===== src/rtl/spi_master_mode_if.sv =====
// -----------------------------------------------------------------------------
// spi_master_mode_if
//   Bundles the command side (request strobe, TX word, slave index, mode bits,
//   completion status) and the SPI pin side (sclk/mosi/miso/ss_n) of
//   spi_master_mode.
//
//   Optional feature macro: SPI_LSB_FIRST_EN adds the lsb_first signal.
//
//   Modports
//     slave  : used by spi_master_mode (receives commands, drives the SPI pins)
//     master : used by whatever issues commands and models the SPI slave
//
//   Signals
//     data_ready  request strobe            data       TX word (BITS)
//     cs_sel      slave index (SS_W)        cpol/cpha  SPI mode
//     lsb_first   bit order (optional)      miso       serial data in
//     sclk/mosi   serial clock / data out   ss_n       slave selects (N_SS)
//     busy        transfer in progress      data_sent  end-of-transfer pulse
//     rx_data     captured MISO word (BITS)
// -----------------------------------------------------------------------------
interface spi_master_mode_if #(
    parameter int BITS = 8,
    parameter int N_SS = 1
);
    localparam int SS_W = (N_SS > 1) ? $clog2(N_SS) : 1;

    logic              data_ready;
    logic [BITS-1:0]   data;
    logic [SS_W-1:0]   cs_sel;
    logic              cpol;
    logic              cpha;
`ifdef SPI_LSB_FIRST_EN
    logic              lsb_first;
`endif
    logic              miso;
    logic              sclk;
    logic              mosi;
    logic [N_SS-1:0]   ss_n;
    logic              busy;
    logic              data_sent;
    logic [BITS-1:0]   rx_data;

    modport slave (
`ifdef SPI_LSB_FIRST_EN
        input  lsb_first,
`endif
        input  data_ready,
        input  data,
        input  cs_sel,
        input  cpol,
        input  cpha,
        input  miso,
        output sclk,
        output mosi,
        output ss_n,
        output busy,
        output data_sent,
        output rx_data
    );

    modport master (
`ifdef SPI_LSB_FIRST_EN
        output lsb_first,
`endif
        output data_ready,
        output data,
        output cs_sel,
        output cpol,
        output cpha,
        output miso,
        input  sclk,
        input  mosi,
        input  ss_n,
        input  busy,
        input  data_sent,
        input  rx_data
    );
endinterface


===== src/rtl/spi_master_mode.sv =====
// -----------------------------------------------------------------------------
// spi_master_mode
//   Full-duplex SPI master supporting all four CPOL/CPHA modes, a fixed SCLK
//   divider (CLK_DIV clk cycles per SCLK half-period), N_SS active-low slave
//   selects, a captured MISO word and a busy flag.
//
//   Optional feature macro: SPI_LSB_FIRST_EN. When defined, bus.lsb_first is
//   latched with each request and, when 1, both TX and RX run LSB first.
//   Without it every transfer is MSB first.
//
//   Ports
//     clk    system clock (rising edge)
//     rst_n  asynchronous active-low reset
//     bus    spi_master_mode_if.slave: command inputs, SPI pins, status
//
//   Sequence: IDLE -> SETUP (CLK_DIV) -> XFER (2*BITS half-periods)
//             -> HOLD (CLK_DIV) -> DONE (1 cycle, data_sent) -> IDLE.
//   All outputs are registered.
// -----------------------------------------------------------------------------
module spi_master_mode #(
    parameter int BITS    = 8,
    parameter int N_SS    = 1,
    parameter int CLK_DIV = 2
) (
    input  logic               clk,
    input  logic               rst_n,
    spi_master_mode_if.slave   bus
);
    localparam int SS_W   = (N_SS > 1) ? $clog2(N_SS) : 1;
    localparam int DIV_W  = (CLK_DIV > 1) ? $clog2(CLK_DIV) : 1;
    localparam int HALVES = 2 * BITS;
    localparam int K_W    = $clog2(HALVES + 1);
    localparam int IDX_W  = $clog2(BITS);

    typedef enum logic [2:0] {
        ST_IDLE,
        ST_SETUP,
        ST_XFER,
        ST_HOLD,
        ST_DONE
    } state_t;

    state_t            state_reg;
    logic [DIV_W-1:0]  div_reg;
    logic [K_W-1:0]    half_reg;     // index of the current XFER half-period
    logic [BITS-1:0]   tx_reg;
    logic [BITS-1:0]   rx_sh_reg;
    logic              cpol_reg;
    logic              cpha_reg;
    logic              lsb_reg;
    logic              sclk_reg;
    logic              mosi_reg;
    logic [N_SS-1:0]   ss_n_reg;
    logic              busy_reg;
    logic              sent_reg;
    logic [BITS-1:0]   rx_data_reg;

    // ------------------------------------------------------------------
    // Request qualification and slave-select decode
    // ------------------------------------------------------------------
    logic              lsb_in;
    logic              sel_ok;
    logic [N_SS-1:0]   sel_dec;

`ifdef SPI_LSB_FIRST_EN
    assign lsb_in = bus.lsb_first;
`else
    assign lsb_in = 1'b0;
`endif

    // When N_SS fills the index range every cs_sel value is legal.
    generate
        if ((1 << SS_W) == N_SS) begin : g_sel_full
            assign sel_ok = 1'b1;
        end else begin : g_sel_part
            assign sel_ok = ({1'b0, bus.cs_sel} < (SS_W + 1)'(N_SS));
        end
    endgenerate

    genvar gi;
    generate
        for (gi = 0; gi < N_SS; gi++) begin : g_dec
            assign sel_dec[gi] = (bus.cs_sel == SS_W'(gi));
        end
    endgenerate

    // ------------------------------------------------------------------
    // SCLK toggle bookkeeping
    //   Toggle k (1..2*BITS) happens at the start of XFER half-period k.
    //   Odd k are leading edges, even k trailing. The bit driven at toggle
    //   k is bit number k/2 in transmission order for both CPHA settings.
    // ------------------------------------------------------------------
    logic              div_end;
    logic              last_half;
    logic              tog_fire;
    logic [K_W-1:0]    tog_k;
    logic              tog_lead;
    logic              do_drive;
    logic              do_sample;
    logic [IDX_W-1:0]  drv_idx;
    logic [IDX_W-1:0]  drv_pos;

    always_comb begin
        div_end   = (div_reg == DIV_W'(CLK_DIV - 1));
        last_half = (half_reg == K_W'(HALVES - 1));
        tog_fire  = 1'b0;
        tog_k     = '0;
        if (state_reg == ST_SETUP && div_end) begin
            tog_fire = 1'b1;
            tog_k    = K_W'(1);
        end else if (state_reg == ST_XFER && div_end && !last_half) begin
            tog_fire = 1'b1;
            tog_k    = half_reg + K_W'(2);
        end
        tog_lead  = tog_k[0];
        // CPHA=0 drives on trailing edges (never after the last one),
        // CPHA=1 drives on leading edges; sampling uses the other edge type.
        do_drive  = tog_fire && (tog_lead == cpha_reg) && (tog_k != K_W'(HALVES));
        do_sample = tog_fire && (tog_lead != cpha_reg);
        drv_idx   = tog_k[IDX_W:1];
        drv_pos   = lsb_reg ? drv_idx : (IDX_W'(BITS - 1) - drv_idx);
    end

    // ------------------------------------------------------------------
    // Main FSM with registered outputs
    // ------------------------------------------------------------------
    always_ff @(posedge clk or negedge rst_n) begin
        if (!rst_n) begin
            state_reg   <= ST_IDLE;
            div_reg     <= '0;
            half_reg    <= '0;
            tx_reg      <= '0;
            rx_sh_reg   <= '0;
            cpol_reg    <= 1'b0;
            cpha_reg    <= 1'b0;
            lsb_reg     <= 1'b0;
            sclk_reg    <= 1'b0;
            mosi_reg    <= 1'b0;
            ss_n_reg    <= '1;
            busy_reg    <= 1'b0;
            sent_reg    <= 1'b0;
            rx_data_reg <= '0;
        end else begin
            sent_reg <= 1'b0;

            case (state_reg)
                ST_IDLE: begin
                    sclk_reg <= cpol_reg;
                    mosi_reg <= 1'b0;
                    if (bus.data_ready && sel_ok) begin
                        state_reg <= ST_SETUP;
                        div_reg   <= '0;
                        half_reg  <= '0;
                        tx_reg    <= bus.data;
                        rx_sh_reg <= '0;
                        cpol_reg  <= bus.cpol;
                        cpha_reg  <= bus.cpha;
                        lsb_reg   <= lsb_in;
                        sclk_reg  <= bus.cpol;
                        ss_n_reg  <= ~sel_dec;
                        busy_reg  <= 1'b1;
                        // CPHA=0 needs the first bit valid before the first edge.
                        mosi_reg  <= bus.cpha ? 1'b0
                                              : bus.data[lsb_in ? 0 : BITS - 1];
                    end
                end

                ST_SETUP: begin
                    if (div_end) begin
                        state_reg <= ST_XFER;
                        div_reg   <= '0;
                        half_reg  <= '0;
                        sclk_reg  <= ~sclk_reg;
                    end else begin
                        div_reg <= div_reg + DIV_W'(1);
                    end
                end

                ST_XFER: begin
                    if (div_end) begin
                        div_reg <= '0;
                        if (last_half) begin
                            state_reg <= ST_HOLD;
                        end else begin
                            half_reg <= half_reg + K_W'(1);
                            sclk_reg <= ~sclk_reg;
                        end
                    end else begin
                        div_reg <= div_reg + DIV_W'(1);
                    end
                end

                ST_HOLD: begin
                    sclk_reg <= cpol_reg;
                    if (div_end) begin
                        state_reg   <= ST_DONE;
                        div_reg     <= '0;
                        ss_n_reg    <= '1;
                        mosi_reg    <= 1'b0;
                        rx_data_reg <= rx_sh_reg;
                        sent_reg    <= 1'b1;
                    end else begin
                        div_reg <= div_reg + DIV_W'(1);
                    end
                end

                ST_DONE: begin
                    busy_reg  <= 1'b0;
                    div_reg   <= '0;
                    state_reg <= ST_IDLE;
                end

                default: begin
                    state_reg <= ST_IDLE;
                end
            endcase

            if (do_drive) begin
                mosi_reg <= tx_reg[drv_pos];
            end

            // The shift direction matches the TX order so rx_sh_reg ends in
            // natural bit order after BITS samples.
            if (do_sample) begin
                if (lsb_reg) begin
                    rx_sh_reg <= {bus.miso, rx_sh_reg[BITS-1:1]};
                end else begin
                    rx_sh_reg <= {rx_sh_reg[BITS-2:0], bus.miso};
                end
            end
        end
    end

    assign bus.sclk      = sclk_reg;
    assign bus.mosi      = mosi_reg;
    assign bus.ss_n      = ss_n_reg;
    assign bus.busy      = busy_reg;
    assign bus.data_sent = sent_reg;
    assign bus.rx_data   = rx_data_reg;

endmodule


===== src/flat_wrapper.sv =====
// flat-port wrapper written by rule: the top's interface ports become plain ports
module spi_master_mode_flat 
#(
    parameter int BITS    = 8,
    parameter int N_SS    = 1,
    parameter int CLK_DIV = 2
)
  (clk, rst_n, bus_data_ready, bus_data, bus_cs_sel, bus_cpol, bus_cpha, bus_miso, bus_sclk, bus_mosi, bus_ss_n, bus_busy, bus_data_sent, bus_rx_data);
  spi_master_mode_if #(.BITS(BITS), .N_SS(N_SS)) bus_i ();
  input  logic clk;
  input  logic rst_n;
  input wire logic [$bits(bus_i.data_ready)-1:0] bus_data_ready;
  input wire logic [$bits(bus_i.data)-1:0] bus_data;
  input wire logic [$bits(bus_i.cs_sel)-1:0] bus_cs_sel;
  input wire logic [$bits(bus_i.cpol)-1:0] bus_cpol;
  input wire logic [$bits(bus_i.cpha)-1:0] bus_cpha;
  input wire logic [$bits(bus_i.miso)-1:0] bus_miso;
  output wire logic [$bits(bus_i.sclk)-1:0] bus_sclk;
  output wire logic [$bits(bus_i.mosi)-1:0] bus_mosi;
  output wire logic [$bits(bus_i.ss_n)-1:0] bus_ss_n;
  output wire logic [$bits(bus_i.busy)-1:0] bus_busy;
  output wire logic [$bits(bus_i.data_sent)-1:0] bus_data_sent;
  output wire logic [$bits(bus_i.rx_data)-1:0] bus_rx_data;
  assign bus_i.data_ready = bus_data_ready;
  assign bus_i.data = bus_data;
  assign bus_i.cs_sel = bus_cs_sel;
  assign bus_i.cpol = bus_cpol;
  assign bus_i.cpha = bus_cpha;
  assign bus_i.miso = bus_miso;
  assign bus_sclk = bus_i.sclk;
  assign bus_mosi = bus_i.mosi;
  assign bus_ss_n = bus_i.ss_n;
  assign bus_busy = bus_i.busy;
  assign bus_data_sent = bus_i.data_sent;
  assign bus_rx_data = bus_i.rx_data;
  spi_master_mode #(.BITS(BITS), .N_SS(N_SS), .CLK_DIV(CLK_DIV)) u_core (.clk(clk), .rst_n(rst_n), .bus(bus_i));
endmodule

===== config.mk =====
export PLATFORM = asap7
export DESIGN_NAME = spi_master_mode_flat
export DESIGN_NICKNAME = d
export VERILOG_FILES = /design/src/rtl/spi_master_mode_if.sv /design/src/rtl/spi_master_mode.sv /design/src/flat_wrapper.sv
export SDC_FILE = /design/constraint.sdc
export NUM_CORES = 1
export LEC_CHECK = 0
export BUFFER_PORTS_ARGS = -buffer_cell BUFx2_ASAP7_75t_R
export CORE_MARGIN = 0.5
export CORE_UTILIZATION = 45
export CORNER = BC
export CTS_BUF_LIST = BUFx16f_ASAP7_75t_R
export DETAILED_ROUTE_END_ITERATION = 8
export GPL_TIMING_DRIVEN = 0
export HOLD_SLACK_MARGIN = 12.0
export PLACE_DENSITY = 0.65
export SETUP_SLACK_MARGIN = 10.0
export SYNTH_ARGS = -nofsm -noshare
export SYNTH_HDL_FRONTEND = slang
export SYNTH_SLANG_ARGS = --single-unit

===== constraint.sdc =====
# times in ps, capacitances in fF
create_clock -name clk -period 630 [get_ports clk]
set_input_delay 126 -clock clk [delete_from_list [all_inputs] [get_ports clk]]
set_output_delay 126 -clock clk [all_outputs]
set_load 0.5 [all_outputs]

===== asap7_excerpts/config.mk =====
# Excerpt of asap7/config.mk
# The design's config.mk overrides what is set with ?=.
export DONT_USE_CELLS          = *x1p*_ASAP7* *xp*_ASAP7*
export DONT_USE_CELLS          += SDF* ICG*
export IO_PLACER_H             ?= M4
export IO_PLACER_V             ?= M5
export MIN_ROUTING_LAYER       ?= M2
export MIN_CLK_ROUTING_LAYER   ?= M4
export MAX_ROUTING_LAYER       ?= M7

===== asap7_excerpts/tech.lef =====
# Excerpt of asap7/lef/asap7_tech_1x_201209.lef
LAYER M2
  TYPE ROUTING ;
  DIRECTION HORIZONTAL ;
  WIDTH 0.018 ;
  PITCH 0.045 0.036 ;
END M2
LAYER M3
  TYPE ROUTING ;
  DIRECTION VERTICAL ;
  PITCH 0.036 ;
  WIDTH 0.018 ;
END M3
LAYER M4
  TYPE ROUTING ;
  DIRECTION HORIZONTAL ;
  PITCH 0.048 ;
  WIDTH 0.024 ;
END M4
LAYER M5
  TYPE ROUTING ;
  DIRECTION VERTICAL ;
  PITCH 0.048 ;
  WIDTH 0.024 ;
END M5
LAYER M6
  TYPE ROUTING ;
  DIRECTION HORIZONTAL ;
  PITCH 0.064 ;
  WIDTH 0.032 ;
END M6
LAYER M7
  TYPE ROUTING ;
  DIRECTION VERTICAL ;
  PITCH 0.064 ;
  WIDTH 0.032 ;
  TYPE ROUTING ;
  DIRECTION VERTICAL ;
END M7
# Excerpt of asap7/lef/asap7sc7p5t_28_R_1x_220121a.lef
SITE asap7sc7p5t
  CLASS CORE ;
  SIZE 0.054 BY 0.270 ;
END asap7sc7p5t

===== asap7_excerpts/setRC.tcl =====
# Excerpt of asap7/setRC.tcl
# kohm/um and fF/um, for estimates until the routed wires are extracted.
set_layer_rc -layer M2 -resistance 4.62311E-02 -capacitance 1.84542E-01
set_layer_rc -layer M3 -resistance 3.63251E-02 -capacitance 1.53955E-01
set_layer_rc -layer M4 -resistance 2.03083E-02 -capacitance 1.89434E-01
set_layer_rc -layer M5 -resistance 1.93005E-02 -capacitance 1.71593E-01
set_layer_rc -layer M6 -resistance 1.18619E-02 -capacitance 1.76146E-01
set_layer_rc -layer M7 -resistance 1.25311E-02 -capacitance 1.47030E-01
set_wire_rc -signal -resistance 3.23151E-02 -capacitance 1.73323E-01
set_wire_rc -clock -resistance 5.13971E-02 -capacitance 1.44549E-01

===== asap7_excerpts/cells.lib =====
/* An excerpt, not the whole library; the values are those that the flow read. Cells: for some kinds
   of gate, the type with the most instances after synthesis of the first run. It also covers part
   of the worst setup path after layout of the first run. Delay tables are given for some arcs of
   that path. All files have the units and conditions of the first. Other cells, attributes and
   tables are omitted. */
/* asap7/lib/NLDM/asap7sc7p5t_INVBUF_RVT_FF_nldm_220122.lib.gz */
library (asap7sc7p5t_INVBUF_RVT_FF_nldm_211120) {
  delay_model : table_lookup;
  capacitive_load_unit (1,ff);
  leakage_power_unit : "1pW";
  time_unit : "1ps";
  voltage_unit : "1V";
  nom_temperature : 0;
  nom_voltage : 0.77;
  operating_conditions (PVT_0P77V_0C) {
    process : 1;
    temperature : 0;
    voltage : 0.77;
  }
  lu_table_template (delay_template_7x7_x1) {
    variable_1 : input_net_transition;
    variable_2 : total_output_net_capacitance;
  }
  cell (BUFx2_ASAP7_75t_R) {
    area : 0.0729;
    pin (Y) {
      direction : output;
      function : "A";
      max_capacitance : 92.16;
      timing () {
        related_pin : "A";
        timing_sense : positive_unate;
        timing_type : combinational;
        cell_rise (delay_template_7x7_x1) {
          index_1 ("5, 10, 20, 40, 80, 160, 320");
          index_2 ("1.44, 2.88, 5.76, 11.52, 23.04, 46.08, 92.16");
          values ( \
            "12.833, 15.1458, 19.2469, 27.0069, 42.2618, 72.6543, 133.354", \
            "14.375, 16.6819, 20.7855, 28.5441, 43.7948, 74.1835, 134.892", \
            "17.1077, 19.4002, 23.4934, 31.2509, 46.5124, 76.8973, 137.61", \
            "20.8177, 23.184, 27.2907, 35.1222, 50.3904, 80.7705, 141.482", \
            "25.6039, 28.1015, 32.3042, 40.0777, 55.4388, 85.8452, 146.558", \
            "31.6728, 34.398, 38.8072, 46.5747, 61.8341, 92.0182, 152.527", \
            "38.4882, 41.6179, 46.4592, 54.3858, 69.8277, 100.137, 160.306" \
          );
        }
      }
    }
    pin (A) {
      direction : input;
      capacitance : 0.577042;
      rise_capacitance : 0.577042;
      fall_capacitance : 0.576706;
    }
  }
  cell (INVx1_ASAP7_75t_R) {
    area : 0.04374;
    leakage_power () {
      value : 32.6162;
    }
    pin (Y) {
      direction : output;
      function : "!A";
      max_capacitance : 46.08;
      timing () {
        related_pin : "A";
        timing_sense : negative_unate;
        timing_type : combinational;
        cell_fall (delay_template_7x7_x1) {
          index_1 ("5, 10, 20, 40, 80, 160, 320");
          index_2 ("0.72, 1.44, 2.88, 5.76, 11.52, 23.04, 46.08");
          values ( \
            "4.69356, 6.37879, 9.72935, 16.3992, 29.7051, 56.2699, 109.458", \
            "5.91043, 7.93671, 11.3697, 17.9746, 31.2557, 57.8164, 110.967", \
            "7.4414, 10.1602, 14.3589, 21.2492, 34.4354, 61.0358, 114.182", \
            "9.35102, 13.0167, 18.6943, 27.2499, 40.9069, 67.4718, 120.526", \
            "11.6061, 16.525, 24.021, 35.6269, 53.035, 80.1167, 133.667", \
            "14.0438, 20.6049, 30.6629, 45.8437, 69.4384, 104.651, 159.314", \
            "15.9662, 24.7547, 38.2493, 58.9832, 90.5531, 137.12, 207.424" \
          );
        }
      }
    }
    pin (A) {
      direction : input;
      capacitance : 0.683716;
      rise_capacitance : 0.683678;
      fall_capacitance : 0.683716;
    }
  }
}
/* asap7/lib/NLDM/asap7sc7p5t_SIMPLE_RVT_FF_nldm_211120.lib.gz */
library (asap7sc7p5t_SIMPLE_RVT_FF_nldm_250407) {
  lu_table_template (delay_template_7x7) {
    variable_1 : input_net_transition;
    variable_2 : total_output_net_capacitance;
  }
  cell (OR3x1_ASAP7_75t_R) {
    area : 0.08748;
    cell_leakage_power : 72.8067;
    leakage_power () {
      value : 72.8067;
    }
    pin (Y) {
      direction : output;
      function : "(A) + (B) + (C)";
      max_capacitance : 46.08;
    }
    pin (A) {
      direction : input;
      capacitance : 0.653695;
      rise_capacitance : 0.653695;
      fall_capacitance : 0.652467;
    }
    pin (B) {
      direction : input;
      capacitance : 0.613187;
      rise_capacitance : 0.60146;
      fall_capacitance : 0.613187;
    }
    pin (C) {
      direction : input;
      capacitance : 0.646268;
      rise_capacitance : 0.633163;
      fall_capacitance : 0.646268;
    }
  }
  cell (XNOR2x1_ASAP7_75t_R) {
    area : 0.17496;
    pin (Y) {
      direction : output;
      function : "(A * B) + (!A * !B)";
      max_capacitance : 46.08;
      timing () {
        related_pin : "B";
        timing_sense : non_unate;
        timing_type : combinational;
        cell_rise (delay_template_7x7) {
          index_1 ("5, 10, 20, 40, 80, 160, 320");
          index_2 ("0.72, 1.44, 2.88, 5.76, 11.52, 23.04, 46.08");
          values ( \
            "7.48955, 9.42992, 13.1912, 20.5606, 35.1665, 64.327, 122.584", \
            "8.69749, 10.626, 14.3929, 21.7887, 36.4105, 65.5635, 123.844", \
            "10.4827, 12.7339, 16.782, 24.187, 38.8596, 68.0303, 126.346", \
            "13.1471, 15.8437, 20.5617, 28.8471, 43.7112, 72.9112, 131.223", \
            "17.0647, 20.4156, 26.1903, 36.0884, 52.9014, 82.6742, 141.003", \
            "23.2177, 27.3522, 34.4944, 46.808, 66.8938, 101.004, 160.736", \
            "32.6497, 38.0876, 47.2901, 62.5635, 87.5743, 128.546, 197.043" \
          );
        }
      }
    }
    pin (A) {
      direction : input;
      capacitance : 1.68122;
      rise_capacitance : 1.63658;
      fall_capacitance : 1.68122;
    }
    pin (B) {
      direction : input;
      capacitance : 1.69924;
      rise_capacitance : 1.68495;
      fall_capacitance : 1.69924;
    }
  }
}
/* asap7/lib/NLDM/asap7sc7p5t_SEQ_RVT_FF_nldm_220123.lib */
library (asap7sc7p5t_SEQ_RVT_FF_nldm_220123) {
  cell (DFFASRHQNx1_ASAP7_75t_R) {
    area : 0.37908;
    leakage_power () {
      value : 190.671;
    }
    pin (QN) {
      direction : output;
      function : "IQN";
      max_capacitance : 46.08;
    }
    pin (CLK) {
      direction : input;
      capacitance : 0.503152;
      rise_capacitance : 0.503152;
      fall_capacitance : 0.502958;
    }
    pin (D) {
      direction : input;
      capacitance : 0.623429;
      rise_capacitance : 0.623429;
      fall_capacitance : 0.620511;
    }
    pin (RESETN) {
      direction : input;
      capacitance : 0.802909;
      rise_capacitance : 0.802909;
      fall_capacitance : 0.800303;
    }
    pin (SETN) {
      direction : input;
      capacitance : 1.16446;
      rise_capacitance : 1.16211;
      fall_capacitance : 1.16446;
    }
    ff (IQN,IQNN) {
      clear : "!SETN";
      clocked_on : "CLK";
      next_state : "!D";
      preset : "!RESETN";
    }
  }
}

== The excerpt's cells in the synthesized netlist of the first run ==
Cells by type
  DFFASRHQNx1: count 40, area 15.163 sq um
  INVx1: count 26, area 1.137 sq um
  OR3x1: count 16, area 1.400 sq um
  BUFx2: count 3, area 0.219 sq um
  XNOR2x1: count 1, area 0.175 sq um
  types not in the excerpt (29): count 120, area 12.087 sq um
  all cells: count 206, area 30.181 sq um

== Worst setup path after layout of the first run, arc by arc ==
Loads are pin plus wire capacitance. Wire resistance can move a delay away from a plain table lookup.
Start of the path
  path type: input port to flip-flop
  arrival at the input port: 126.0 ps
Arc by arc
  BUFx2: pins A to Y, transitions rise to rise, input wire delay 0.0 ps, slew at the input 0.1 ps, fanout 4, load 2.84 fF, cell delay 13.5 ps, output arrival 139.5 ps
  INVx1: pins A to Y, transitions rise to fall, input wire delay 0.2 ps, slew at the input 11.7 ps, fanout 3, load 2.14 fF, cell delay 10.0 ps, output arrival 149.6 ps
  OA21x2: pins A1 to Y, transitions fall to fall, input wire delay 0.1 ps, slew at the input 13.5 ps, fanout 2, load 2.13 fF, cell delay 20.0 ps, output arrival 169.7 ps
  OR3x1: pins C to Y, transitions fall to fall, input wire delay 0.1 ps, slew at the input 10.0 ps, fanout 3, load 2.71 fF, cell delay 26.8 ps, output arrival 196.7 ps
  OR3x1: pins C to Y, transitions fall to fall, input wire delay 0.2 ps, slew at the input 19.4 ps, fanout 3, load 3.12 fF, cell delay 29.5 ps, output arrival 226.3 ps
  XNOR2x1: pins B to Y, transitions fall to rise, input wire delay 0.4 ps, slew at the input 21.2 ps, fanout 1, load 0.63 fF, cell delay 10.3 ps, output arrival 237.1 ps
  AND2x2: pins B to Y, transitions rise to rise, input wire delay 0.0 ps, slew at the input 14.8 ps, fanout 1, load 0.87 fF, cell delay 16.3 ps, output arrival 253.4 ps
At the end point
  arrival time: 253.5 ps
  data required time: 647.4 ps
  slack: 393.9 ps

==> impl_metrics.csv, run 1 <==
group,metric,value,unit
clock_tree,clock_sinks,40,
timing,setup_tns,0,ps
global_route,grt_pass1_vias,2038,
routing,via_per_inst,6.11,
logic_synthesis,yosysTopAreaCell,"DFFASRHQNx1",
clock_tree,cts_tree,"built",
global_route,grt_max_degree,41,
layout,fillers,382,
floorplan,pin_count,28,
logic_synthesis,async_flop_share,100,%
critical_path,crit_type,"in2reg",
routing,drtIter0Drc,58,
place,dpl.hpwl,373,um
critical_path,critPathMaxStageDelay,29,ps
critical_path,cp-end-kind,"flop",
place,finalWeightedCongestion,0.515,
timing,fmax,4.24,GHz
logic_synthesis,synth_cell_types,34,
power,p_leak,18.0,nW
routing,wl,513,um
logic_synthesis,yosysSeqAreaShare,50.2,%
logic_synthesis,synthTopCellsByCount,"DFFASRHQNx1 (40), INVx1 (26), OR3x1 (16)",
layout,final_util,57.0,%
clock_tree,clk_path_buf_depth,2,
global_route,grt-ovfl-total,0,
critical_path,cpMostUsedCell,"OR3x1",
power,p_per_area,14900,nW/um^2
timing,fin_crit_sh,37.5,%
critical_path,cp_max_fo,4,
clock_tree,clkLatencyLatePin,32,ps
layout,nNetsFinal,294,
logic_synthesis,synth.most_common_cell,"DFFASRHQNx1",
critical_path,crit_path_top_delay_cell,"OR3x1",
clock_tree,clk_root_buffer_cell,"BUFx16f",
timing,hold_ws,38.1,ps
layout,areaGrowthSynthToFinish,24.0,%
global_route,grt_use_total,8.05,%
routing,routedWlPerCell,1.51,um
logic_synthesis,yosys_register_bits,40,
clock_tree,path_clk_slew,10,ps
layout,insertedDiodeCount,0,
hold_path,worstHoldStart,"u_core.tx_reg[1]$_DFFE_PN0P_",
logic_synthesis,avgSynthCellArea,0.147,um^2
clock_tree,postCtsHoldBufs,0,
place,portBuffers,27,
power,peakVddDrop,3.27,mV
logic_synthesis,synth_ff_type,"DFFASRHQNx1",
logic_synthesis,synthCells,206,
routing,via_count,2079,
critical_path,crit-reg2reg-launch,"u_core.half_reg[2]$_DFFE_PN0P_",
routing,ant_nets,0,
routing,first_pass_iters,3,
clock_tree,cts.htree.levels,2,
floorplan,die_width,9.19,um
critical_path,required,647,ps
floorplan,core,65.6,um^2
floorplan,die_area,84.4,um^2
timing,grt_setup_unrepaired,"no",
job,cap_violations,0,
logic_synthesis,synth_top_area_share,50.2,%
timing,period_minus_slack,236,ps
logic_synthesis,yosys_warnings,1,
place,placed_cells,332,
clock_tree,cts.repair.resized,0,
clock_tree,cts_setup_buffers,0,
run_status,outcome,"completed",
timing,worst_slew_pin_slew,134,ps
layout,stdcell_count,340,
logic_synthesis,synthTopCellsByArea,"DFFASRHQNx1 (50%), OR3x1 (4.6%), OA21x2 (4.4%)",
floorplan,initial_utilization,46.0,%
critical_path,worstSetupStartpointType,"input port",
floorplan,fp-row-count,30,
clock_tree,numCtsBuffers,5,
timing,finalSetupViolations,0,
hold_path,hold_path.class,"reg2reg",
timing,skew,2.40,ps
timing,finalHoldViolCount,0,
critical_path,worstPathCellList,"BUFx2 -> INVx1 -> OA21x2 -> OR3x1 -> OR3x1 -> XNOR2x1 -> AND2x2",
layout,drive_gt1_share,27.5,%
timing,timing.slew.headroom,58.3,%
global_route,grt_pass1_wl,885,um
timing,slew_viol_final,0,
critical_path,arrival,253,ps
floorplan,die_y,9.19,um
critical_path,worst_setup_path_startpoint,"bus_data_ready",
routing,drc,0,
logic_synthesis,syn_area,30.2,um^2
[cells by family (layout without fill, tap and decap cells)]
| family | after synthesis | after routing | share of synthesized area (%) |
|---|---|---|---|
| compound gates | 51 | 51 | 18.0 |
| buf+inv | 37 | 72 | 7.25 |
| flops | 40 | 40 | 50.2 |
| other cells | 1 | 40 | 0.145 |
| simple gates | 73 | 73 | 22.2 |
| xor+xnor | 4 | 4 | 2.17 |
[worst max-delay path, delay by kind of cell]
| family | cells | cell delay (ps) |
|---|---|---|
| AO/OA/AOI/OAI | 1 | 20 |
| buffers and inverters | 2 | 23 |
| AND/OR/NAND/NOR | 3 | 73 |
| XOR/XNOR | 1 | 10 |
[metrics by stage]
stage | total power [mW] | worst slack (ps) | cell area [um^2]
2_1_floorplan | 0.401 | 385 | 31.9
3_3_place_gp | 0.442 | 362 | 35.6
3_5_place_dp | 0.444 | 362 | 35.6
4_1_cts | 0.560 | 393 | 37.4
5_1_grt | 0.577 | 389 | 37.4
6_report | 0.559 | 394 | 37.4
[power breakdown]
group          leakage [nW]  total, mW  switching [mW]  internal, mW
clock                  1.78      0.116          0.0412        0.0744
sequential             4.49      0.198          0.0393         0.159
combinational          11.7      0.245           0.116         0.129
[per-layer routing]
| metal | GRT usage [%] | wire (um) |
|---|---|---|
| M2 | 17.7 | 190 |
| M4 | 2.30 | 39 |
| M6 | 0 | 0 |
| M3 | 17.3 | 273 |
| M5 | 1.70 | 9 |
| M7 | 0 | 0 |
[path summary, 6_finish.rpt]
path	to	slack [ps]	cells after the start
worst max register to register	u_core.rx_sh_reg[6]$_DFFE_PN0P_	407	7
max in group asynchronous	u_core.bus.ss_n$_DFFE_PN1P_	465	1
worst max-delay path	u_core.half_reg[3]$_DFFE_PN0P_	394	7
worst min register to register	u_core.tx_reg[1]$_DFFE_PN0P_	38	1
worst min-delay path	u_core.tx_reg[1]$_DFFE_PN0P_	38	1
min in group asynchronous	u_core.bus.busy$_DFFE_PN0P_	117	1
[placed cells by master, fill, tap and decap left out, types with 2 or more instances in the layout]
cell / count
XNOR2x2: 2
NOR2x1: 13
TIEHIx1: 40
AND4x1: 4
AND2x2: 6
OR2x2: 3
OR4x1: 5
BUFx2: 30
OAI21x1: 11
AO32x1: 2
BUFx16f: 5
AND3x1: 9
AOI21x1: 2
OA21x2: 13
INVx2: 3
INVx1: 26
BUFx6f: 3
OR3x1: 16
DFFASRHQNx1: 40
INVx3: 2
OA211x2: 2
AO221x1: 2
AO21x1: 15
NAND2x1: 14
[cell type report]
type | instances | area (um^2) | area share [%]
Buffer | 8 | 0.860 | 2.30
Clock buffer | 5 | 1.60 | 4.29
Clock inverter | 3 | 0.219 | 0.584
Inverter | 29 | 1.33 | 3.54
Multi-Input combinational cell | 128 | 12.8 | 34.2
Sequential cell | 40 | 15.2 | 40.5
Tap cell | 60 | 1.75 | 4.67
Tie cell | 40 | 1.75 | 4.67
Timing Repair Buffer | 27 | 1.97 | 5.26
Note: power is estimated with default switching activity, not from simulation.
==> inputs of run 2 (changes only) <==
--- a/config.mk
+++ b/config.mk
@@ -5,6 +5,7 @@
 export SDC_FILE = /design/constraint.sdc
 export NUM_CORES = 1
 export LEC_CHECK = 0
+export ABC_AREA = 1
 export BUFFER_PORTS_ARGS = -buffer_cell BUFx2_ASAP7_75t_R
 export CORE_MARGIN = 0.5
 export CORE_UTILIZATION = 45
@@ -13,7 +14,7 @@
 export DETAILED_ROUTE_END_ITERATION = 8
 export GPL_TIMING_DRIVEN = 0
 export HOLD_SLACK_MARGIN = 12.0
-export PLACE_DENSITY = 0.65
+export PLACE_DENSITY = 0.67
 export SETUP_SLACK_MARGIN = 10.0
 export SYNTH_ARGS = -nofsm -noshare
 export SYNTH_HDL_FRONTEND = slang
==> constraint.sdc (replaced) <==
# times in ps, capacitances in fF
create_clock -name clk -period 200 [get_ports clk]
set_input_delay 40 -clock clk [delete_from_list [all_inputs] [get_ports clk]]
set_output_delay 40 -clock clk [all_outputs]
set_load 0.5 [all_outputs]
==> run 2 against run 1 <==
Compared with the run above: the run now ends with negative setup slack unresolved; synthesized cell count rose by 13%; first-iteration DRC count decreased by 67%; synthesized area is 10% higher; sequential power increased to 2.7 times the previous value; non-clock buffer count grew 21; hold slack worse by 19 ps; largest power group unchanged.
==> impl_metrics.csv, run 2 <==
group,metric,value,unit
run_status,outcome,"complete, but fails checks",
run_status,violations,"negative setup slack",
critical_path,cp-end-kind,"flop",
logic_synthesis,yosys_warnings,1,
layout,layout_common_cells,"DFFASRHQNx1 (40), TIEHIx1 (40), NOR2x1 (38)",
layout,stdcell_count,391,
routing,first_pass_iters,2,
timing,finalSetupViolations,20,
critical_path,worstSetupStartpointType,"flop",
floorplan,die_width,9.59,um
logic_synthesis,async_flop_share,100,%
routing,routedWlPerCell,1.39,um
power,p_per_area,42800,nW/um^2
power,p_leak,22.1,nW
logic_synthesis,yosysSeqAreaShare,45.7,%
logic_synthesis,synthCells,232,
place,portBuffers,27,
timing,finalHoldViolCount,0,
critical_path,arrival,226,ps
global_route,grt_max_degree,41,
global_route,grt_pass1_vias,2005,
critical_path,cp_max_fo,3,
logic_synthesis,synth.most_common_cell,"DFFASRHQNx1",
layout,final_util,60.7,%
logic_synthesis,synth_ff_type,"DFFASRHQNx1",
timing,slew_viol_final,0,
place,dpl_cell_area,38.8,um^2
floorplan,fp-row-count,31,
clock_tree,numCtsBuffers,5,
floorplan,die_y,9.59,um
logic_synthesis,synthTopCellsByArea,"DFFASRHQNx1 (46%), NOR2x1 (10%), AO21x1 (8.4%)",
floorplan,die_area,91.9,um^2
timing,hold_ws,19.2,ps
layout,areaGrowthSynthToFinish,30.6,%
logic_synthesis,avgSynthCellArea,0.143,um^2
timing,grt_setup_unrepaired,"yes",
layout,insertedDiodeCount,0,
power,finalPower,1.86,mW
clock_tree,cts.htree.levels,2,
clock_tree,path_clk_slew,9,ps
timing,worst_slew_pin_slew,130,ps
hold_path,worstHoldStart,"bus_miso",
clock_tree,clock_sinks,40,
logic_synthesis,yosysTopAreaCell,"DFFASRHQNx1",
routing,wl,545,um
clock_tree,clkLatencyLatePin,31,ps
global_route,grt-ovfl-total,0,
floorplan,core,71.4,um^2
timing,fmax,4.78,GHz
logic_synthesis,yosys_register_bits,40,
hold_path,hold_path.class,"in2reg",
place,placed_cells,360,
logic_synthesis,synthTopCellsByCount,"DFFASRHQNx1 (40), NOR2x1 (39), INVx1 (38)",
critical_path,required,217,ps
timing,timing.slew.headroom,59.3,%
layout,design_area,43.3,um^2
logic_synthesis,syn_area,33.2,um^2
layout,drive_gt1_share,29.5,%
floorplan,initial_utilization,46.5,%
global_route,grt_pass1_wl,904,um
layout,nNetsFinal,343,
place,dpl.hpwl,387,um
timing,skew,1.75,ps
routing,via_count,2205,
floorplan,pin_count,28,
routing,drtIter0Drc,19,
critical_path,worst_setup_path_startpoint,"u_core.half_reg[1]$_DFFE_PN0P_",
critical_path,crit_type,"reg2reg",
clock_tree,postCtsHoldBufs,0,
routing,ant_nets,0,
timing,period_minus_slack,209,ps
timing,worst_slack,-9.17,ps
clock_tree,clk_root_buffer_cell,"BUFx16f",
clock_tree,clk_path_buf_depth,2,
clock_tree,cts_tree,"built",
routing,via_per_inst,5.64,
power,peakVddDrop,10.4,mV
place,finalWeightedCongestion,0.504,
logic_synthesis,synth_top_area_share,45.7,%
critical_path,crit-reg2reg-launch,"u_core.half_reg[1]$_DFFE_PN0P_",
timing,fin_crit_sh,105,%
routing,drc,0,
global_route,grt_use_total,8.08,%
job,cap_violations,0,
logic_synthesis,synth_cell_types,24,
==> run 2: cell types whose count changed after synthesis, sizes merged, moves of 6 or more <==
cell   previous run  this run
AOI21             2        10
OR3              16         0
OAI21            11         4
OAI22             0         9
OA21             13         4
AND3              9         3
AO21             16        32
NOR2             13        45
INV              29        38
NAND2            14        22
==> run 2: power by group <==
part	internal [mW]	switching (mW)	total, mW
Sequential	0.430	0.100	0.530
Combinational	0.444	0.518	0.962
Clock	0.234	0.130	0.364
==> run 2: metal layers <==
layer  up-vias  GRT usage (%)  wire length (um)
M7           -              0                 0
M1         888              -                 -
M2        1197           19.4               218
M5           0           2.81                18
M4          21           1.92                34
M3          99           15.7               274
M6           0              0                 0
==> run 2: per-stage QoR <==
stage	worst slack, ps	setup TNS [ps]
2_1_floorplan	-33.8	-320
3_3_place_gp	-50.3	-519
3_5_place_dp	-51.7	-538
4_1_cts	-6.06	-48.5
5_1_grt	-14.2	-223
6_report	-9.17	-94.8
==> run 2: final timing paths <==
| kind | to | depth (start not counted) | slack [ps] |
|---|---|---|---|
| min | u_core.rx_sh_reg[0]$_DFFE_PN0P_ | 3 | 19 |
| max | u_core.bus.mosi$_DFFE_PN0P_ | 10 | -9 |
| min reg2reg | u_core.bus.busy$_DFFE_PN0P_ | 1 | 38 |
| max reg2reg | u_core.bus.mosi$_DFFE_PN0P_ | 10 | -9 |
| min in group asynchronous | u_core.tx_reg[3]$_DFFE_PN0P_ | 1 | 32 |
| max in group asynchronous | u_core.bus.ss_n$_DFFE_PN1P_ | 1 | 109 |
==> run 2: cell type report <==
type / instances / area (um^2)
Clock buffer: 5 / 1.60
Buffer: 6 / 0.700
Timing Repair Buffer: 50 / 4.27
Inverter: 38 / 1.71
Clock inverter: 3 / 0.219
Tap cell: 62 / 1.81
Multi-Input combinational cell: 147 / 16.1
Sequential cell: 40 / 15.2
Tie cell: 40 / 1.75
Fill cell: 387 / 28.1
==> run 2: timing repair <==
action,4_1_cts,5_1_grt
pin swaps,16,12
setup buffers,20,3
setup endpoints to repair,33,22
gates resized for setup,12,1
==> run 2: cell families (layout without fill, tap and decap cells) <==
| family | after synthesis | count (layout) | share of synthesized area, % |
|---|---|---|---|
| AOI/OAI and AO/OA | 63 | 63 | 20.6 |
| xor gates and xnor gates | 3 | 3 | 1.45 |
| buffers and inverters | 44 | 102 | 6.76 |
| DFF | 40 | 40 | 45.7 |
| other | 1 | 40 | 0.132 |
| and+or+nand+nor | 81 | 81 | 25.4 |
==> run 2: critical path: stages (launching register included) <==
cell and delay, ps:
DFFASRHQNx1 52, NOR2x2 21, BUFx3 18, BUFx6f 12
XOR2x2 20, NAND2x1 9, NOR2x1 8, AO21x2 22
OAI21x1 11, NOR2x1 10, AOI21x1 10
==> inputs of run 3 (changes only) <==
--- a/config.mk
+++ b/config.mk
@@ -8,13 +8,13 @@
 export ABC_AREA = 1
 export BUFFER_PORTS_ARGS = -buffer_cell BUFx2_ASAP7_75t_R
 export CORE_MARGIN = 0.5
-export CORE_UTILIZATION = 45
+export CORE_UTILIZATION = 53
 export CORNER = BC
 export CTS_BUF_LIST = BUFx16f_ASAP7_75t_R
 export DETAILED_ROUTE_END_ITERATION = 8
 export GPL_TIMING_DRIVEN = 0
 export HOLD_SLACK_MARGIN = 12.0
-export PLACE_DENSITY = 0.67
+export PLACE_DENSITY = 0.77
 export SETUP_SLACK_MARGIN = 10.0
 export SYNTH_ARGS = -nofsm -noshare
 export SYNTH_HDL_FRONTEND = slang
==> run 3 against run 2 <==
Compared with the run above: largest cell class unchanged; hold slack better by 0.47 ps; die area down 14%; the run still ends with negative setup slack unresolved; critical endpoint is now u_core.rx_sh_reg[2]$_DFFE_PN0P_; global-route usage grew 1.4 points; clock skew is 0.94 ps higher; highest routed layer unchanged; cell count up 2.8%.
==> impl_metrics.csv, run 3 (synthesis gave the netlist of run 2 again) <==
group,metric,value,unit
layout,drive_gt1_share,33.1,%
routing,wl,564,um
run_status,violations,"negative setup slack",
clock_tree,clk_path_buf_depth,2,
timing,finalSetupViolations,9,
clock_tree,clock_sinks,40,
layout,design_area,44.8,um^2
place,dpl_cell_area,38.7,um^2
global_route,grt_use_total,9.46,%
layout,final_util,73.0,%
timing,hold_ws,19.7,ps
timing,worst_slack,-8.57,ps
floorplan,core,61.3,um^2
routing,via_per_inst,5.76,
run_status,outcome,"complete, but fails checks",
floorplan,pin_count,28,
timing,worst_slew_pin_slew,135,ps
power,peakVddDrop,13.3,mV
timing,skew,2.69,ps
layout,layout_common_cells,"DFFASRHQNx1 (40), TIEHIx1 (40), INVx1 (36), NOR2x1 (36), BUFx3 (34)",
clock_tree,clkLatencyLatePin,32,ps
floorplan,fp-row-count,29,
critical_path,worstSetupStartpointType,"flop",
routing,via_count,2317,
layout,nNetsFinal,358,
routing,drc,0,
global_route,grt.m4_usage,2.16,%
timing,timing.slew.headroom,57.9,%
power,p_per_area,43500,nW/um^2
layout,fillers,323,
timing,setup_tns,-62.4,ps
routing,drtIter0Drc,49,
layout,seqCellArea,15.2,um^2
critical_path,cp_max_fo,8,
hold_path,hold_path.class,"in2reg",
clock_tree,cts.htree.levels,2,
place,dpl.hpwl,375,um
layout,areaGrowthSynthToFinish,34.9,%
critical_path,rr_worst_depth,9,
routing,ant_nets,0,
timing,period_minus_slack,209,ps
floorplan,initial_utilization,54.2,%
timing,finalHoldViolCount,0,
floorplan,die_y,8.91,um
place,finalWeightedCongestion,0.520,
routing,routedWlPerCell,1.40,um
clock_tree,path_clk_slew,9,ps
global_route,use_m2,21.6,%
power,p_leak,23.8,nW
layout,insertedDiodeCount,0,
global_route,grt-ovfl-total,0,
timing,fin_crit_sh,104,%
job,cap_violations,0,
global_route,grt_pass1_wl,931,um
critical_path,required,216,ps
hold_path,worstHoldPathCells,3,
critical_path,crit-reg2reg-launch,"u_core.state_reg[1]$_DFFE_PN0P_",
critical_path,crit_type,"reg2reg",
floorplan,die_width,8.91,um
global_route,grt.busiest_layer,"M2",
global_route,grt_use_m3,19.5,%
critical_path,cp-end-kind,"flop",
layout,stdcell_count,402,
hold_path,worstHoldStart,"bus_miso",
clock_tree,cts_tree,"built",
critical_path,worst_setup_path_startpoint,"u_core.state_reg[1]$_DFFE_PN0P_",
clock_tree,numCtsBuffers,5,
timing,fmax,4.79,GHz
routing,first_pass_iters,2,
place,portBuffers,27,
global_route,grt_max_degree,41,
floorplan,die_area,79.5,um^2
critical_path,arrival,225,ps
place,placed_cells,356,
layout,multiInputGateArea,16.2,um^2
timing,grt_setup_unrepaired,"yes",
clock_tree,clk_root_buffer_cell,"BUFx16f",
timing,slew_viol_final,0,
global_route,grt_pass1_vias,2194,
-- run 3: final cells by class --
| cell class | instances | area share, % |
|---|---|---|
| clock inverter | 3 | 0.423 |
| clock buffer | 5 | 3.58 |
| buffer | 6 | 1.99 |
| timing repair buffer | 65 | 12.3 |
| inverter | 38 | 3.84 |
| multi-input combinational | 147 | 36.3 |
| tie | 40 | 3.91 |
| tap | 58 | 3.78 |
| sequential | 40 | 33.9 |
-- run 3: path summary, 6_finish.rpt --
kind,endpoint,slack [ps]
max in group asynchronous,u_core.bus.ss_n$_DFFE_PN1P_,120
min,u_core.rx_sh_reg[0]$_DFFE_PN0P_,20
min reg2reg,u_core.bus.busy$_DFFE_PN0P_,40
min in group asynchronous,u_core.bus.rx_data[6]$_DFFE_PN0P_,31
max,u_core.rx_sh_reg[2]$_DFFE_PN0P_,-9
max reg2reg,u_core.rx_sh_reg[2]$_DFFE_PN0P_,-9
-- run 3: power by group --
| part | switching, mW | total (mW) | internal, mW |
|---|---|---|---|
| Sequential | 0.103 | 0.533 | 0.430 |
| Clock | 0.125 | 0.358 | 0.233 |
| Combinational | 0.552 | 1.06 | 0.506 |
| Total | 0.780 | 1.95 | 1.17 |
-- run 3: critical path, cell delays in order, from the launching register on --
cell and delay, ps:
DFFASRHQNx1 41, BUFx6f 18, INVx1 11, OR4x2 38, NAND2x2 15, AOI21x1 11
NOR2x2 13, NAND2x2 11, BUFx6f 18, OAI22x1 13
-- run 3: per-layer routing --
layer  wire length [um]  share of wire [%]
M4                   43                7.6
M7                    0                  0
M5                   17                3.0
M6                    0                  0
M3                  295                 52
M2                  207                 37
-- run 3: per-stage QoR --
stage | setup WS, ps | power (mW)
after floorplan | -33.8 | 1.25
after global placement | -48.9 | 1.35
after detailed placement | -52.3 | 1.36
after CTS | -8.09 | 1.86
after global routing | -14.8 | 2.02
final | -8.57 | 1.95
-- run 3: repair_timing --
item / in CTS / in global routing
pin swaps: 13 / 19
hold buffers: 0 / 0
endpoints found under the hold margin: 0 / 0
gates resized for setup: 8 / 9
setup endpoints to repair: 33 / 31
setup buffers: 18 / 21
